==> src/rtl/reg_bank_alloc_arbiter_if.sv <==
`default_nettype none
// ============================================================================
// reg_bank_alloc_arbiter_if : allocation, free, flush and status bundle
// Rev 1.0
// ============================================================================
interface reg_bank_alloc_arbiter_if #(
   parameter int N_REQ  = 4,
   parameter int DEPTH  = 32,
   parameter int ADDR_W = $clog2(DEPTH)
);
   logic [N_REQ-1:0]  alloc_req;
   logic [N_REQ-1:0]  alloc_gnt;
   logic [ADDR_W-1:0] alloc_addr;
   logic              free_en;
   logic [ADDR_W-1:0] free_addr;
   logic              flush_req;
   logic              flush_done;
   logic              clr_en;
   logic [ADDR_W-1:0] clr_addr;
   logic [ADDR_W:0]   occupancy;
   logic              full;
   logic              empty;
   logic              err_double_free;

   modport master (
      output alloc_req, free_en, free_addr, flush_req,
      input  alloc_gnt, alloc_addr, flush_done, clr_en, clr_addr,
             occupancy, full, empty, err_double_free
   );

   modport slave (
      input  alloc_req, free_en, free_addr, flush_req,
      output alloc_gnt, alloc_addr, flush_done, clr_en, clr_addr,
             occupancy, full, empty, err_double_free
   );
endinterface
`default_nettype wire

==> src/rtl/reg_bank_alloc_arbiter.sv <==
`default_nettype none
// ============================================================================
// reg_bank_alloc_arbiter : round-robin register allocator with free bypass
//                          and sweeping flush for one register bank
// Rev 1.0
// ============================================================================
module reg_bank_alloc_arbiter #(
   parameter int N_REQ  = 4,
   parameter int DEPTH  = 32,
   parameter int ADDR_W = $clog2(DEPTH)
) (
   input  logic                     clk,
   input  logic                     rst,
   reg_bank_alloc_arbiter_if.slave  bus
);
   localparam int RR_W = (N_REQ > 1) ? $clog2(N_REQ) : 1;

   typedef enum logic [0:0] {
      RUN   = 1'b0,
      FLUSH = 1'b1
   } state_t;

   state_t            r_state;
   logic [DEPTH-1:0]  r_valid;
   logic [RR_W-1:0]   r_rr_ptr;
   logic [ADDR_W:0]   r_occ;
   logic [ADDR_W-1:0] r_sweep;
   logic              r_clr_en;
   logic              r_flush_done;
   logic              r_err;

   logic              w_run_ok;
   logic              w_free_valid;
   logic              w_free_dbl;
   logic [DEPTH-1:0]  w_cand;
   logic [ADDR_W-1:0] w_alloc_addr;
   logic              w_any_free;
   logic [RR_W-1:0]   w_idx;
   logic [RR_W-1:0]   w_gnt_idx;
   logic              w_found;
   logic              w_grant;
   logic [N_REQ-1:0]  w_gnt;

   always_comb begin
      w_run_ok     = (r_state == RUN) && !bus.flush_req;
      w_free_valid = bus.free_en && w_run_ok && r_valid[bus.free_addr];
      w_free_dbl   = bus.free_en && w_run_ok && !r_valid[bus.free_addr];

      // A register released this cycle is immediately reusable.
      w_cand = ~r_valid;
      if (w_free_valid) begin
         w_cand[bus.free_addr] = 1'b1;
      end

      w_alloc_addr = '0;
      w_any_free   = 1'b0;
      for (int j = DEPTH - 1; j >= 0; j--) begin
         if (w_cand[j]) begin
            w_alloc_addr = ADDR_W'(j);
            w_any_free   = 1'b1;
         end
      end

      w_idx     = '0;
      w_gnt_idx = '0;
      w_found   = 1'b0;
      for (int i = 0; i < N_REQ; i++) begin
         w_idx = RR_W'((int'(r_rr_ptr) + i) % N_REQ);
         if (!w_found && bus.alloc_req[w_idx]) begin
            w_found   = 1'b1;
            w_gnt_idx = w_idx;
         end
      end

      w_grant = w_run_ok && w_any_free && w_found;
      w_gnt   = '0;
      if (w_grant) begin
         w_gnt[w_gnt_idx] = 1'b1;
      end
   end

   always_ff @(posedge clk) begin
      if (rst) begin
         r_state      <= RUN;
         r_valid      <= '0;
         r_rr_ptr     <= '0;
         r_occ        <= '0;
         r_sweep      <= '0;
         r_clr_en     <= 1'b0;
         r_flush_done <= 1'b0;
         r_err        <= 1'b0;
      end else begin
         r_flush_done <= 1'b0;
         case (r_state)
            RUN: begin
               if (bus.flush_req) begin
                  r_state  <= FLUSH;
                  r_sweep  <= '0;
                  r_clr_en <= 1'b1;
               end else begin
                  if (w_free_dbl) begin
                     r_err <= 1'b1;
                  end
                  // Grant write follows the free so a same-address hit stays set.
                  if (w_free_valid) begin
                     r_valid[bus.free_addr] <= 1'b0;
                  end
                  if (w_grant) begin
                     r_valid[w_alloc_addr] <= 1'b1;
                     r_rr_ptr <= (w_gnt_idx == RR_W'(N_REQ - 1)) ? '0
                                                                   : w_gnt_idx + RR_W'(1);
                  end
                  case ({w_grant, w_free_valid})
                     2'b10:   r_occ <= r_occ + (ADDR_W+1)'(1);
                     2'b01:   r_occ <= r_occ - (ADDR_W+1)'(1);
                     default: r_occ <= r_occ;
                  endcase
               end
            end
            FLUSH: begin
               r_valid[r_sweep] <= 1'b0;
               r_sweep          <= r_sweep + ADDR_W'(1);
               if (r_sweep == ADDR_W'(DEPTH - 1)) begin
                  r_state      <= RUN;
                  r_occ        <= '0;
                  r_clr_en     <= 1'b0;
                  r_flush_done <= 1'b1;
               end
            end
            default: r_state <= RUN;
         endcase
      end
   end

   assign bus.alloc_gnt       = w_gnt;
   assign bus.alloc_addr      = w_alloc_addr;
   assign bus.clr_en          = r_clr_en;
   assign bus.clr_addr        = r_sweep;
   assign bus.flush_done      = r_flush_done;
   assign bus.occupancy       = r_occ;
   assign bus.full            = (r_occ == (ADDR_W+1)'(DEPTH));
   assign bus.empty           = (r_occ == '0);
   assign bus.err_double_free = r_err;

endmodule
`default_nettype wire

==> src/flat_wrapper.sv <==
// flat-port wrapper written by rule: the top's interface ports become plain ports
module reg_bank_alloc_arbiter_flat 
#(
   parameter int N_REQ  = 4,
   parameter int DEPTH  = 32,
   parameter int ADDR_W = $clog2(DEPTH)
)
  (clk, rst, bus_alloc_req, bus_free_en, bus_free_addr, bus_flush_req, bus_alloc_gnt, bus_alloc_addr, bus_flush_done, bus_clr_en, bus_clr_addr, bus_occupancy, bus_full, bus_empty, bus_err_double_free);
  reg_bank_alloc_arbiter_if #(.N_REQ(N_REQ), .DEPTH(DEPTH), .ADDR_W(ADDR_W)) bus_i ();
  input  logic clk;
  input  logic rst;
  input wire logic [$bits(bus_i.alloc_req)-1:0] bus_alloc_req;
  input wire logic [$bits(bus_i.free_en)-1:0] bus_free_en;
  input wire logic [$bits(bus_i.free_addr)-1:0] bus_free_addr;
  input wire logic [$bits(bus_i.flush_req)-1:0] bus_flush_req;
  output wire logic [$bits(bus_i.alloc_gnt)-1:0] bus_alloc_gnt;
  output wire logic [$bits(bus_i.alloc_addr)-1:0] bus_alloc_addr;
  output wire logic [$bits(bus_i.flush_done)-1:0] bus_flush_done;
  output wire logic [$bits(bus_i.clr_en)-1:0] bus_clr_en;
  output wire logic [$bits(bus_i.clr_addr)-1:0] bus_clr_addr;
  output wire logic [$bits(bus_i.occupancy)-1:0] bus_occupancy;
  output wire logic [$bits(bus_i.full)-1:0] bus_full;
  output wire logic [$bits(bus_i.empty)-1:0] bus_empty;
  output wire logic [$bits(bus_i.err_double_free)-1:0] bus_err_double_free;
  assign bus_i.alloc_req = bus_alloc_req;
  assign bus_i.free_en = bus_free_en;
  assign bus_i.free_addr = bus_free_addr;
  assign bus_i.flush_req = bus_flush_req;
  assign bus_alloc_gnt = bus_i.alloc_gnt;
  assign bus_alloc_addr = bus_i.alloc_addr;
  assign bus_flush_done = bus_i.flush_done;
  assign bus_clr_en = bus_i.clr_en;
  assign bus_clr_addr = bus_i.clr_addr;
  assign bus_occupancy = bus_i.occupancy;
  assign bus_full = bus_i.full;
  assign bus_empty = bus_i.empty;
  assign bus_err_double_free = bus_i.err_double_free;
  reg_bank_alloc_arbiter #(.N_REQ(N_REQ), .DEPTH(DEPTH), .ADDR_W(ADDR_W)) u_core (.clk(clk), .rst(rst), .bus(bus_i));
endmodule
==> config.mk <==
export PLATFORM = ihp-sg13g2
export DESIGN_NAME = reg_bank_alloc_arbiter_flat
export DESIGN_NICKNAME = d
export VERILOG_FILES = /design/src/rtl/reg_bank_alloc_arbiter_if.sv /design/src/rtl/reg_bank_alloc_arbiter.sv /design/src/flat_wrapper.sv
export SDC_FILE = /design/constraint.sdc
export NUM_CORES = 1
export LEC_CHECK = 0
export BUFFER_PORTS_ARGS = -buffer_cell sg13g2_buf_2
export CAP_MARGIN = 25
export CORE_MARGIN = 24
export CORE_UTILIZATION = 55
export CTS_CLUSTER_DIAMETER = 80
export DETAILED_ROUTE_END_ITERATION = 8
export GPL_ROUTABILITY_DRIVEN = 0
export PLACE_DENSITY = 0.77
export REMOVE_ABC_BUFFERS = 1
export SLEW_MARGIN = 20
export SYNTH_ARGS = -nofsm -noshare
export SYNTH_HDL_FRONTEND = slang
export SYNTH_SLANG_ARGS = --single-unit
export TNS_END_PERCENT = 20
==> constraint.sdc <==
create_clock -name clk -period 2.65 [get_ports clk]
set_input_delay 0.53 -clock clk [delete_from_list [all_inputs] [get_ports clk]]
set_output_delay 0.53 -clock clk [all_outputs]
set_load 0.01 [all_outputs]
==> impl_metrics.ini, run 1 <==
[run_status]
status = finished, violations left
failed_checks = negative setup slack

[synth]
synthesis.instances = 717
ys_seq_elements = 49
syn-cell-area_mm2 = 0.008949
yosys_warnings = 1
yosysUniqueCellTypes = 41
mean_area_per_synthesized_cell_um2 = 12.48
synth.yosys.seq_area_share_pct = 26.83

[timing]
final-max-slew-violation-count = 0
totalNegativeSetupSlack_ns = -1.215
rsz_0062_raised_after_global_routing = true
setup-violations-final = 9
layout_min_cycle_time_ns = 2.868
timing_hold_violations_final = 0
final.hold.worst_slack_ns = 0.2938
transition_time_at_the_pin_with_the_least_slew_margin_ns = 0.3875
fanout_violations = 0
worst_slack_ns = -0.2183
fmax_ghz = 0.3486
final.setup_skew_ns = 0.008534
max_slew_margin_pct = 84.54
min_period_over_period_pct = 108.2

[power_and_ir_drop]
max-vdd-ir-drop_mv = 4.256
leakagePower_nw = 353.2
total_power_divided_by_cell_area_mw_per_mm2 = 156.4
p_total_mw = 1.743

[clocking]
clock_slew_at_reported_path_ffs_ns = 0.05
cts_buffer_depth = 2
cts_buffers = 9
clk-insertion-delay-late_ns = 0.23
cts-htree-levels = 3
cts.root.buffer_cell = buf_4
total_clock_sinks = 49
postCtsHoldBufs = 0
tritoncts = built

[final_layout]
register_area_mm2 = 0.002400
final.fill_count = 823
final_common_cell = buf_1
multi_input_comb_area_mm2 = 0.005781
final_layout_size_suffix_gt1_share_pct = 12.38
mostFrequentLayoutCells = buf_1, o21ai_1, nand2_1
antennaDiodeCount = 0
area_growth_syn_to_fin_pct = 24.47
nNetsFinal = 985

[setup_path]
worst_setup_path_start_kind = primary input
crit_path_end_kind = output pin
crit_arrival_ns = 2.34
setup.worst_path.class = in -> out
worstPathRequired_ns = 2.12
timing.rr.start = u_core.r_valid[28]$_SDFFE_PP0P_
worst_setup_path_startpoint = bus_free_addr[1]
critical_path_peak_fanout = 7

[detailed_routing]
remaining_drc_errors = 0
final_routed_wire_length_divided_by_cell_count_um = 28.05
number_of_detailed_routing_iterations_run_before_antenna_repair = 5
via_count_normalized_by_instance_count = 6.858
metal3RoutedLength_um = 11730
drt_first_iter_violations = 781
postRouteAntennaNets = 0
num_vias = 6700
drt-metal2-wl_um = 11740
metal4WireLength_um = 3507
post_detailed_routing_wire_length_um = 27410

[place]
dp.final_hpwl_um = 21550
io_buffer_count = 37
pre_cts_ws_ns = -0.2672

[grt]
grt_use_total_pct = 11.76
gr-total-overflow = 0
grt_start_max_net_pins = 9
antenna_found_initial = 0
grt_first_pass_wirelength_um = 41530
vias_in_the_first_global_route = 6188

[floorplan]
design.core.area_mm2 = 0.01587
placement_rows = 33
die_h_um = 175.6
fp.dieArea_mm2 = 0.03082
pin_count = 38
die_w_um = 175.6
floorplan.tapcells = 0
starting_utilization_of_the_core_area_pct = 56.40

[hold_path]
worst_hold_path_type = reg -> reg
worstHoldStart = u_core.bus.err_double_free$_SDFFE_PP0P_

[job]
timing.max_cap.violations = 0
-- worst paths after layout --
path | depth (start not counted) | end | slack (ns)
hold reg to reg | 2 | u_core.bus.err_double_free$_SDFFE_PP0P_ | 0.29
setup reg to reg | 18 | u_core.r_valid[21]$_SDFFE_PP0P_ | 0.12
hold / removal | 2 | u_core.bus.err_double_free$_SDFFE_PP0P_ | 0.29
setup / recovery | 18 | bus_alloc_addr[0] | -0.22
-- synthesized netlist by cell type, drive strengths merged --
library cell	count	area share, %
and2	28	2.8
a22oi	10	1.2
a21oi	56	5.7
inv	24	1.8
o21ai	109	11
tiehi	1	0.081
nor2b	25	2.7
a221oi	16	2.6
or3	7	0.99
nand4	21	2.6
nand2	66	5.4
nor4	9	1.2
and3	5	0.71
nand3b	6	0.85
dfrbpq	49	27
mux4	1	0.43
xor2	2	0.32
nand3	39	4.0
or2	17	1.7
nor2	64	5.3
mux2	17	3.4
xnor2	1	0.16
and4	9	1.5
a21o	24	3.4
or4	2	0.32
nor3	22	2.2
nand2b	28	2.9
buf	59	7.8
-- metal layers --
metal / share of wire (%) / track usage [%] / vias to the layer above
Metal5: 1.6 / 0.2746 / -
Metal2: 43 / 28.04 / 2986
Metal1: - / - / 3046
Metal4: 13 / 1.679 / 51
Metal3: 43 / 18.30 / 617
-- power by group --
group          internal (mW)  switching [mW]  total (mW)
sequential              1.04          0.0323        1.07
clock                  0.134           0.180       0.314
combinational          0.147           0.210       0.358
total                   1.32           0.423        1.74
-- metrics by stage --
step / cell area, µm² / utilization (%) / instances
2_1_floorplan: 8600 / - / 706
3_3_place_gp: 10440 / 65.81 / 931
3_5_place_dp: 10440 / 65.81 / 931
4_1_cts: 11000 / 69.34 / 978
5_1_grt: 11140 / 70.20 / 977
6_report: 11140 / 70.20 / 977
-- critical path: stages --
cell and delay (ns):
buf_16 0.06, buf_16 0.07, mux2_1 0.15, nand3_1 0.06, and4_2 0.22, buf_1 0.08
a22oi_1 0.07, o21ai_1 0.14, buf_2 0.15, buf_8 0.10, o21ai_1 0.08, nand2b_1 0.08
nand3_1 0.11, buf_1 0.10, o21ai_1 0.13, nor2_2 0.10, inv_4 0.04, buf_8 0.07
-- repair_timing --
action	4_1_cts	5_1_grt
resized for setup	24	23
pin swaps	32	32
hold endpoints to repair	0	0
setup endpoints to repair	11	31
setup buffers	32	14
-- cell families (layout without fill, tap and decap cells) --
kind of cell / Yosys count / after routing / share of synthesized area (%)
compound gates: 215 / 215 / 24.02
xor+xnor: 3 / 3 / 0.4866
buf+inv: 83 / 295 / 9.631
flops: 49 / 49 / 26.83
mux: 18 / 18 / 3.873
other cells: 1 / 49 / 0.08111
simple gates: 348 / 348 / 35.08
-- layout make-up --
| type | count | share of cell area, % |
|---|---|---|
| Inverter | 24 | 1.482 |
| Clock buffer | 9 | 1.173 |
| Tie cell | 49 | 3.193 |
| Clock inverter | 7 | 0.3421 |
| Timing Repair Buffer | 255 | 20.36 |
| Sequential cell | 49 | 21.55 |
| Multi-Input combinational cell | 584 | 51.90 |
-- flip-flops by register name (all words and copies together), names as in the netlist --
signal	cells
u_core.bus.clr_addr	5
u_core.bus.clr_en	1
u_core.bus.err_double_free	1
u_core.bus.flush_done	1
u_core.bus.occupancy	6
u_core.r_rr_ptr	2
u_core.r_state	1
u_core.r_valid	32
No activity file was read; power rests on OpenSTA's default activity.
==> inputs of run 2 (changes only) <==
Settings changed: CORE_UTILIZATION 55 to 35, PLACE_DENSITY 0.77 to unset, SLEW_MARGIN 20 to 10.
==> run 2 against run 1 <==
Against the previous run: the flow still finishes with violations (negative setup slack); sequential share of layout area fell by 0.43 points; wire length up 1.8%; combinational power is 5% higher; global-route usage is 3.1 points lower; core utilization shrank 24 points; first-iteration DRC count down 29%; critical path type unchanged; largest cell class unchanged.
==> impl_metrics.ini, run 2 (synthesis gave the netlist of run 1 again) <==
[floorplan]
die_h_um = 207.9
floorplan.tapcells = 0
die_w_um = 207.9
placement_rows = 41
fp.dieArea_mm2 = 0.04322
design.core.area_mm2 = 0.02477
pin_count = 38
starting_utilization_of_the_core_area_pct = 36.12

[run_status]
status = finished, violations left
failed_checks = negative setup slack

[setup_path]
worstPathRequired_ns = 2.12
r2r.worst_path.cells = 17
setup.worst_path.class = in -> out
critical_path_peak_fanout = 6
crit_arrival_ns = 2.33
worst_setup_path_start_kind = primary input
setup.reg_to_reg.worst_slack_ns = 0.25
crit_path_end_kind = output pin

[final_layout]
final_common_cell = buf_1
largest_reg_flops = 32
multi_input_comb_area_mm2 = 0.005775
register_area_mm2 = 0.002400
layout.core_utilization_pct = 45.88
area_growth_syn_to_fin_pct = 27.01
antennaDiodeCount = 0
finished_cell_area_mm2 = 0.01137
final.fill_count = 1603
top_register = u_core.r_valid
final_layout_size_suffix_gt1_share_pct = 12.59
stdcell_count = 993
mostFrequentLayoutCells = buf_1, o21ai_1, nand2_1
nNetsFinal = 1001

[timing]
final.setup_skew_ns = 0.006208
final-max-slew-violation-count = 0
rsz_0062_raised_after_global_routing = true
fanout_violations = 0
fmax_ghz = 0.3499
transition_time_at_the_pin_with_the_least_slew_margin_ns = 0.4926
final.hold.worst_slack_ns = 0.2833
totalNegativeSetupSlack_ns = -0.7917
worst_slack_ns = -0.2079
setup-violations-final = 8
timing_hold_violations_final = 0
min_period_over_period_pct = 107.8
layout_min_cycle_time_ns = 2.858
max_slew_margin_pct = 80.36

[place]
io_buffer_count = 37
placed_cells_incl_taps = 950
pre_cts_ws_ns = -0.2632
placement.cell_area_mm2 = 0.01058
dp.final_hpwl_um = 22360

[detailed_routing]
number_of_detailed_routing_iterations_run_before_antenna_repair = 7
final_routed_wire_length_divided_by_cell_count_um = 28.09
via_count_normalized_by_instance_count = 6.443
drt_first_iter_violations = 551
num_vias = 6398
postRouteAntennaNets = 0
post_detailed_routing_wire_length_um = 27890
remaining_drc_errors = 0

[job]
timing.max_cap.violations = 0

[clocking]
total_clock_sinks = 49
clock_slew_at_reported_path_ffs_ns = 0.03
postCtsHoldBufs = 0
clk-insertion-delay-late_ns = 0.19
cts.root.buffer_cell = buf_8
cts-htree-levels = 3
tritoncts = built
cts_buffer_depth = 2
cts_buffers = 9

[power_and_ir_drop]
leakagePower_nw = 878.8
p_total_mw = 1.908
total_power_divided_by_cell_area_mw_per_mm2 = 167.9
max-vdd-ir-drop_mv = 2.504

[grt]
grt_first_pass_wirelength_um = 42130
vias_in_the_first_global_route = 6174
antenna_found_initial = 0
grt_use_total_pct = 8.656
grt_start_max_net_pins = 9
gr-total-overflow = 0

[hold_path]
worst_hold_path_type = reg -> reg
worst_hold_path.num_cells = 2
[run 2: final cells by class]
type | instances | share of cell area (%)
multi-input combinational | 584 | 50.81
sequential | 49 | 21.12
inverter | 24 | 1.453
tie | 49 | 3.129
clock inverter | 7 | 0.3352
clock buffer | 9 | 1.868
timing repair buffer | 271 | 21.28
[run 2: path summary, 6_finish.rpt]
kind,startpoint,to
hold / removal,u_core.bus.err_double_free$_SDFFE_PP0P_,u_core.bus.err_double_free$_SDFFE_PP0P_
setup reg to reg,u_core.r_valid[12]$_SDFFE_PP0P_,u_core.r_valid[17]$_SDFFE_PP0P_
hold reg to reg,u_core.bus.err_double_free$_SDFFE_PP0P_,u_core.bus.err_double_free$_SDFFE_PP0P_
setup / recovery,bus_free_addr[1],bus_alloc_addr[0]
[run 2: power breakdown]
group	internal, mW	switching [mW]
sequential	1.04	0.0273
combinational	0.156	0.218
clock	0.258	0.203
total	1.46	0.449
[run 2: repair_timing]
action	4_1_cts	5_1_grt
endpoints found under the setup margin	19	36
resized for setup	32	19
setup buffers	22	15
hold endpoints to repair	0	0
pin swaps	37	26
[run 2: critical path, cell delays in order]
cell and delay (ns):
buf_16 0.07, buf_16 0.07, mux2_1 0.14, nand4_1 0.13, and4_1 0.13, a22oi_1 0.09, buf_4 0.14, o21ai_1 0.10
buf_2 0.13, buf_1 0.09, nand2b_1 0.15, o21ai_1 0.18, nand2_1 0.09, o21ai_1 0.07, nor2_2 0.10, inv_4 0.04
buf_8 0.07
[run 2: per-layer routing]
| layer | vias up | GRT usage, % | wire [µm] |
|---|---|---|---|
| Metal5 | - | 0 | 102 |
| Metal1 | 3068 | - | - |
| Metal2 | 2954 | 20.41 | 12450 |
| Metal3 | 356 | 14.06 | 12490 |
| Metal4 | 20 | 0.9274 | 2854 |
==> inputs of run 3 (changes only) <==
Settings changed: CAP_MARGIN 25 to 10.
Clock period 2.65 ns to 2.5 ns, I/O delays scaled along.
==> run 3 against run 2 <==
Against the previous run: the run still ends with negative setup slack unresolved; largest power group unchanged; count of clock-buffer cells in the layout unchanged; sequential cell count unchanged; hold slack gained 0.0064 ns; register-to-register slack got worse by 0.07 ns; critical path type unchanged.
==> impl_metrics.ini, run 3 (synthesis gave the netlist of run 1 again) <==
[timing]
totalNegativeSetupSlack_ns = -1.769
layout_min_cycle_time_ns = 2.786
worst_slack_ns = -0.2864
min_period_over_period_pct = 111.5
max_slew_margin_pct = 80.39
fmax_ghz = 0.3589
timing_hold_violations_final = 0
setup-violations-final = 18
final.setup_skew_ns = 0.006618
final-max-slew-violation-count = 0
fanout_violations = 0
rsz_0062_raised_after_global_routing = true
transition_time_at_the_pin_with_the_least_slew_margin_ns = 0.4918

[grt]
grt_first_pass_wirelength_um = 42280
gr-total-overflow = 0
grt_start_max_net_pins = 9
vias_in_the_first_global_route = 6199
grt_use_total_pct = 8.695
antenna_found_initial = 0

[final_layout]
largest_reg_flops = 32
final_common_cell = buf_1
nNetsFinal = 1027
top_register = u_core.r_valid
finished_cell_area_mm2 = 0.01156
mostFrequentLayoutCells = buf_1, o21ai_1, buf_2
layout.core_utilization_pct = 46.67
final_layout_size_suffix_gt1_share_pct = 13.94
area_growth_syn_to_fin_pct = 29.20
antennaDiodeCount = 0

[clocking]
clk-insertion-delay-late_ns = 0.18
clock_slew_at_reported_path_ffs_ns = 0.03
cts.root.buffer_cell = buf_8
cts-htree-levels = 3
total_clock_sinks = 49
cts_buffers = 9
tritoncts = built
cts_buffer_depth = 2

[setup_path]
crit_arrival_ns = 2.29
r2r.worst_path.cells = 18
crit_path_end_kind = output pin
cpMostUsedCell = nand4_1
setup.worst_path.class = in -> out
timing.rr.start = u_core.r_state$_SDFF_PP0_
cp_cell_sequence = buf_16, buf_16, mux2_2, nand3_1, buf_1, nand4_1, nand4_1, nand4_1, a221oi_1, buf_2, buf_1, or3_1, a21oi_2, nor2_2, inv_4, buf_8
slowest_stage = nand4_1
regToRegEndpoint = u_core.r_valid[22]$_SDFFE_PP0P_
critical_path_peak_fanout = 5
setup.reg_to_reg.worst_slack_ns = 0.18
critical_path.max_stage_delay_ns = 0.22
worstPathRequired_ns = 2.00
worst_setup_path_start_kind = primary input

[floorplan]
placement_rows = 41
pin_count = 38
fp.dieArea_mm2 = 0.04322
design.core.area_mm2 = 0.02477
starting_utilization_of_the_core_area_pct = 36.12
floorplan.tapcells = 0
die_h_um = 207.9
die_w_um = 207.9

[detailed_routing]
drt-metal2-wl_um = 12670
remaining_drc_errors = 0
metal3RoutedLength_um = 12650
via_count_normalized_by_instance_count = 6.421
drt_first_iter_violations = 555
final_routed_wire_length_divided_by_cell_count_um = 27.96
post_detailed_routing_wire_length_um = 28490
metal4WireLength_um = 3067
num_vias = 6543
number_of_detailed_routing_iterations_run_before_antenna_repair = 5
postRouteAntennaNets = 0

[hold_path]
worst_hold_path.num_cells = 2
worstHoldStart = u_core.bus.err_double_free$_SDFFE_PP0P_
worst_hold_path_type = reg -> reg
hold_end = u_core.bus.err_double_free$_SDFFE_PP0P_

[power_and_ir_drop]
total_power_divided_by_cell_area_mw_per_mm2 = 175.6
leakagePower_nw = 862.2
max-vdd-ir-drop_mv = 2.352

[place]
pre_cts_ws_ns = -0.3841
placement.cell_area_mm2 = 0.01080
io_buffer_count = 37
dp.final_hpwl_um = 23130

[run_status]
status = finished, violations left
failed_checks = negative setup slack

[job]
timing.max_cap.violations = 0
==> run 3: critical path, delay by kind of cell <==
kind | cells | cell delay (ns)
AOI/OAI and AO/OA | 2 | 0.24
and+or+nand+nor | 6 | 0.84
buffers and inverters | 7 | 0.51
muxes | 1 | 0.19
==> run 3: layout make-up <==
type | count | area, µm²
Sequential cell | 49 | 2400
Tie cell | 49 | 355.6
Clock buffer | 9 | 212.3
Timing Repair Buffer | 297 | 2549
Clock inverter | 7 | 38.10
Multi-Input combinational cell | 584 | 5839
Fill cell | 1616 | 13210
Inverter | 24 | 166.9
==> run 3: routing by layer <==
metal	global-route usage, %	up-vias	part of all wire (%)
Metal1	-	3130	-
Metal3	14.08	421	44
Metal4	0.7419	18	11
Metal5	0	-	0.34
Metal2	20.74	2974	44
==> run 3: how the worst max path moves through the flow <==
stage                           from                 to  slack [ns]  cells past startpoint
floorplan           bus_free_addr[1]  bus_alloc_addr[1]       -0.39                      9
global route        bus_free_addr[1]  bus_alloc_addr[0]       -0.37                     16
CTS                 bus_free_addr[1]  bus_alloc_addr[2]       -0.26                     15
detailed placement  bus_free_addr[1]  bus_alloc_addr[0]       -0.38                     16
global placement    bus_free_addr[1]  bus_alloc_addr[0]       -0.36                     16
finish              bus_free_addr[1]  bus_alloc_addr[0]       -0.29                     16
==> run 3: power breakdown <==
part           internal [mW]  switching [mW]
combinational          0.169           0.241
clock                  0.273           0.217
sequential              1.11          0.0234
total                   1.55           0.481
==> run 3: through the flow <==
step,hold WS [ns],std cells,total power [mW]
2_1_floorplan,0.2855,706,1.317
3_3_place_gp,0.2760,977,1.510
3_5_place_dp,0.2840,977,1.513
4_1_cts,0.2938,1000,2.017
5_1_grt,0.3123,1019,2.107
6_report,0.2897,1019,2.031
==> run 3: repair_timing <==
item | in CTS | in global routing
hold buffers | 0 | 0
setup buffers | 7 | 20
endpoints found under the setup margin | 43 | 44
resized for setup | 22 | 40
pin swaps | 19 | 44
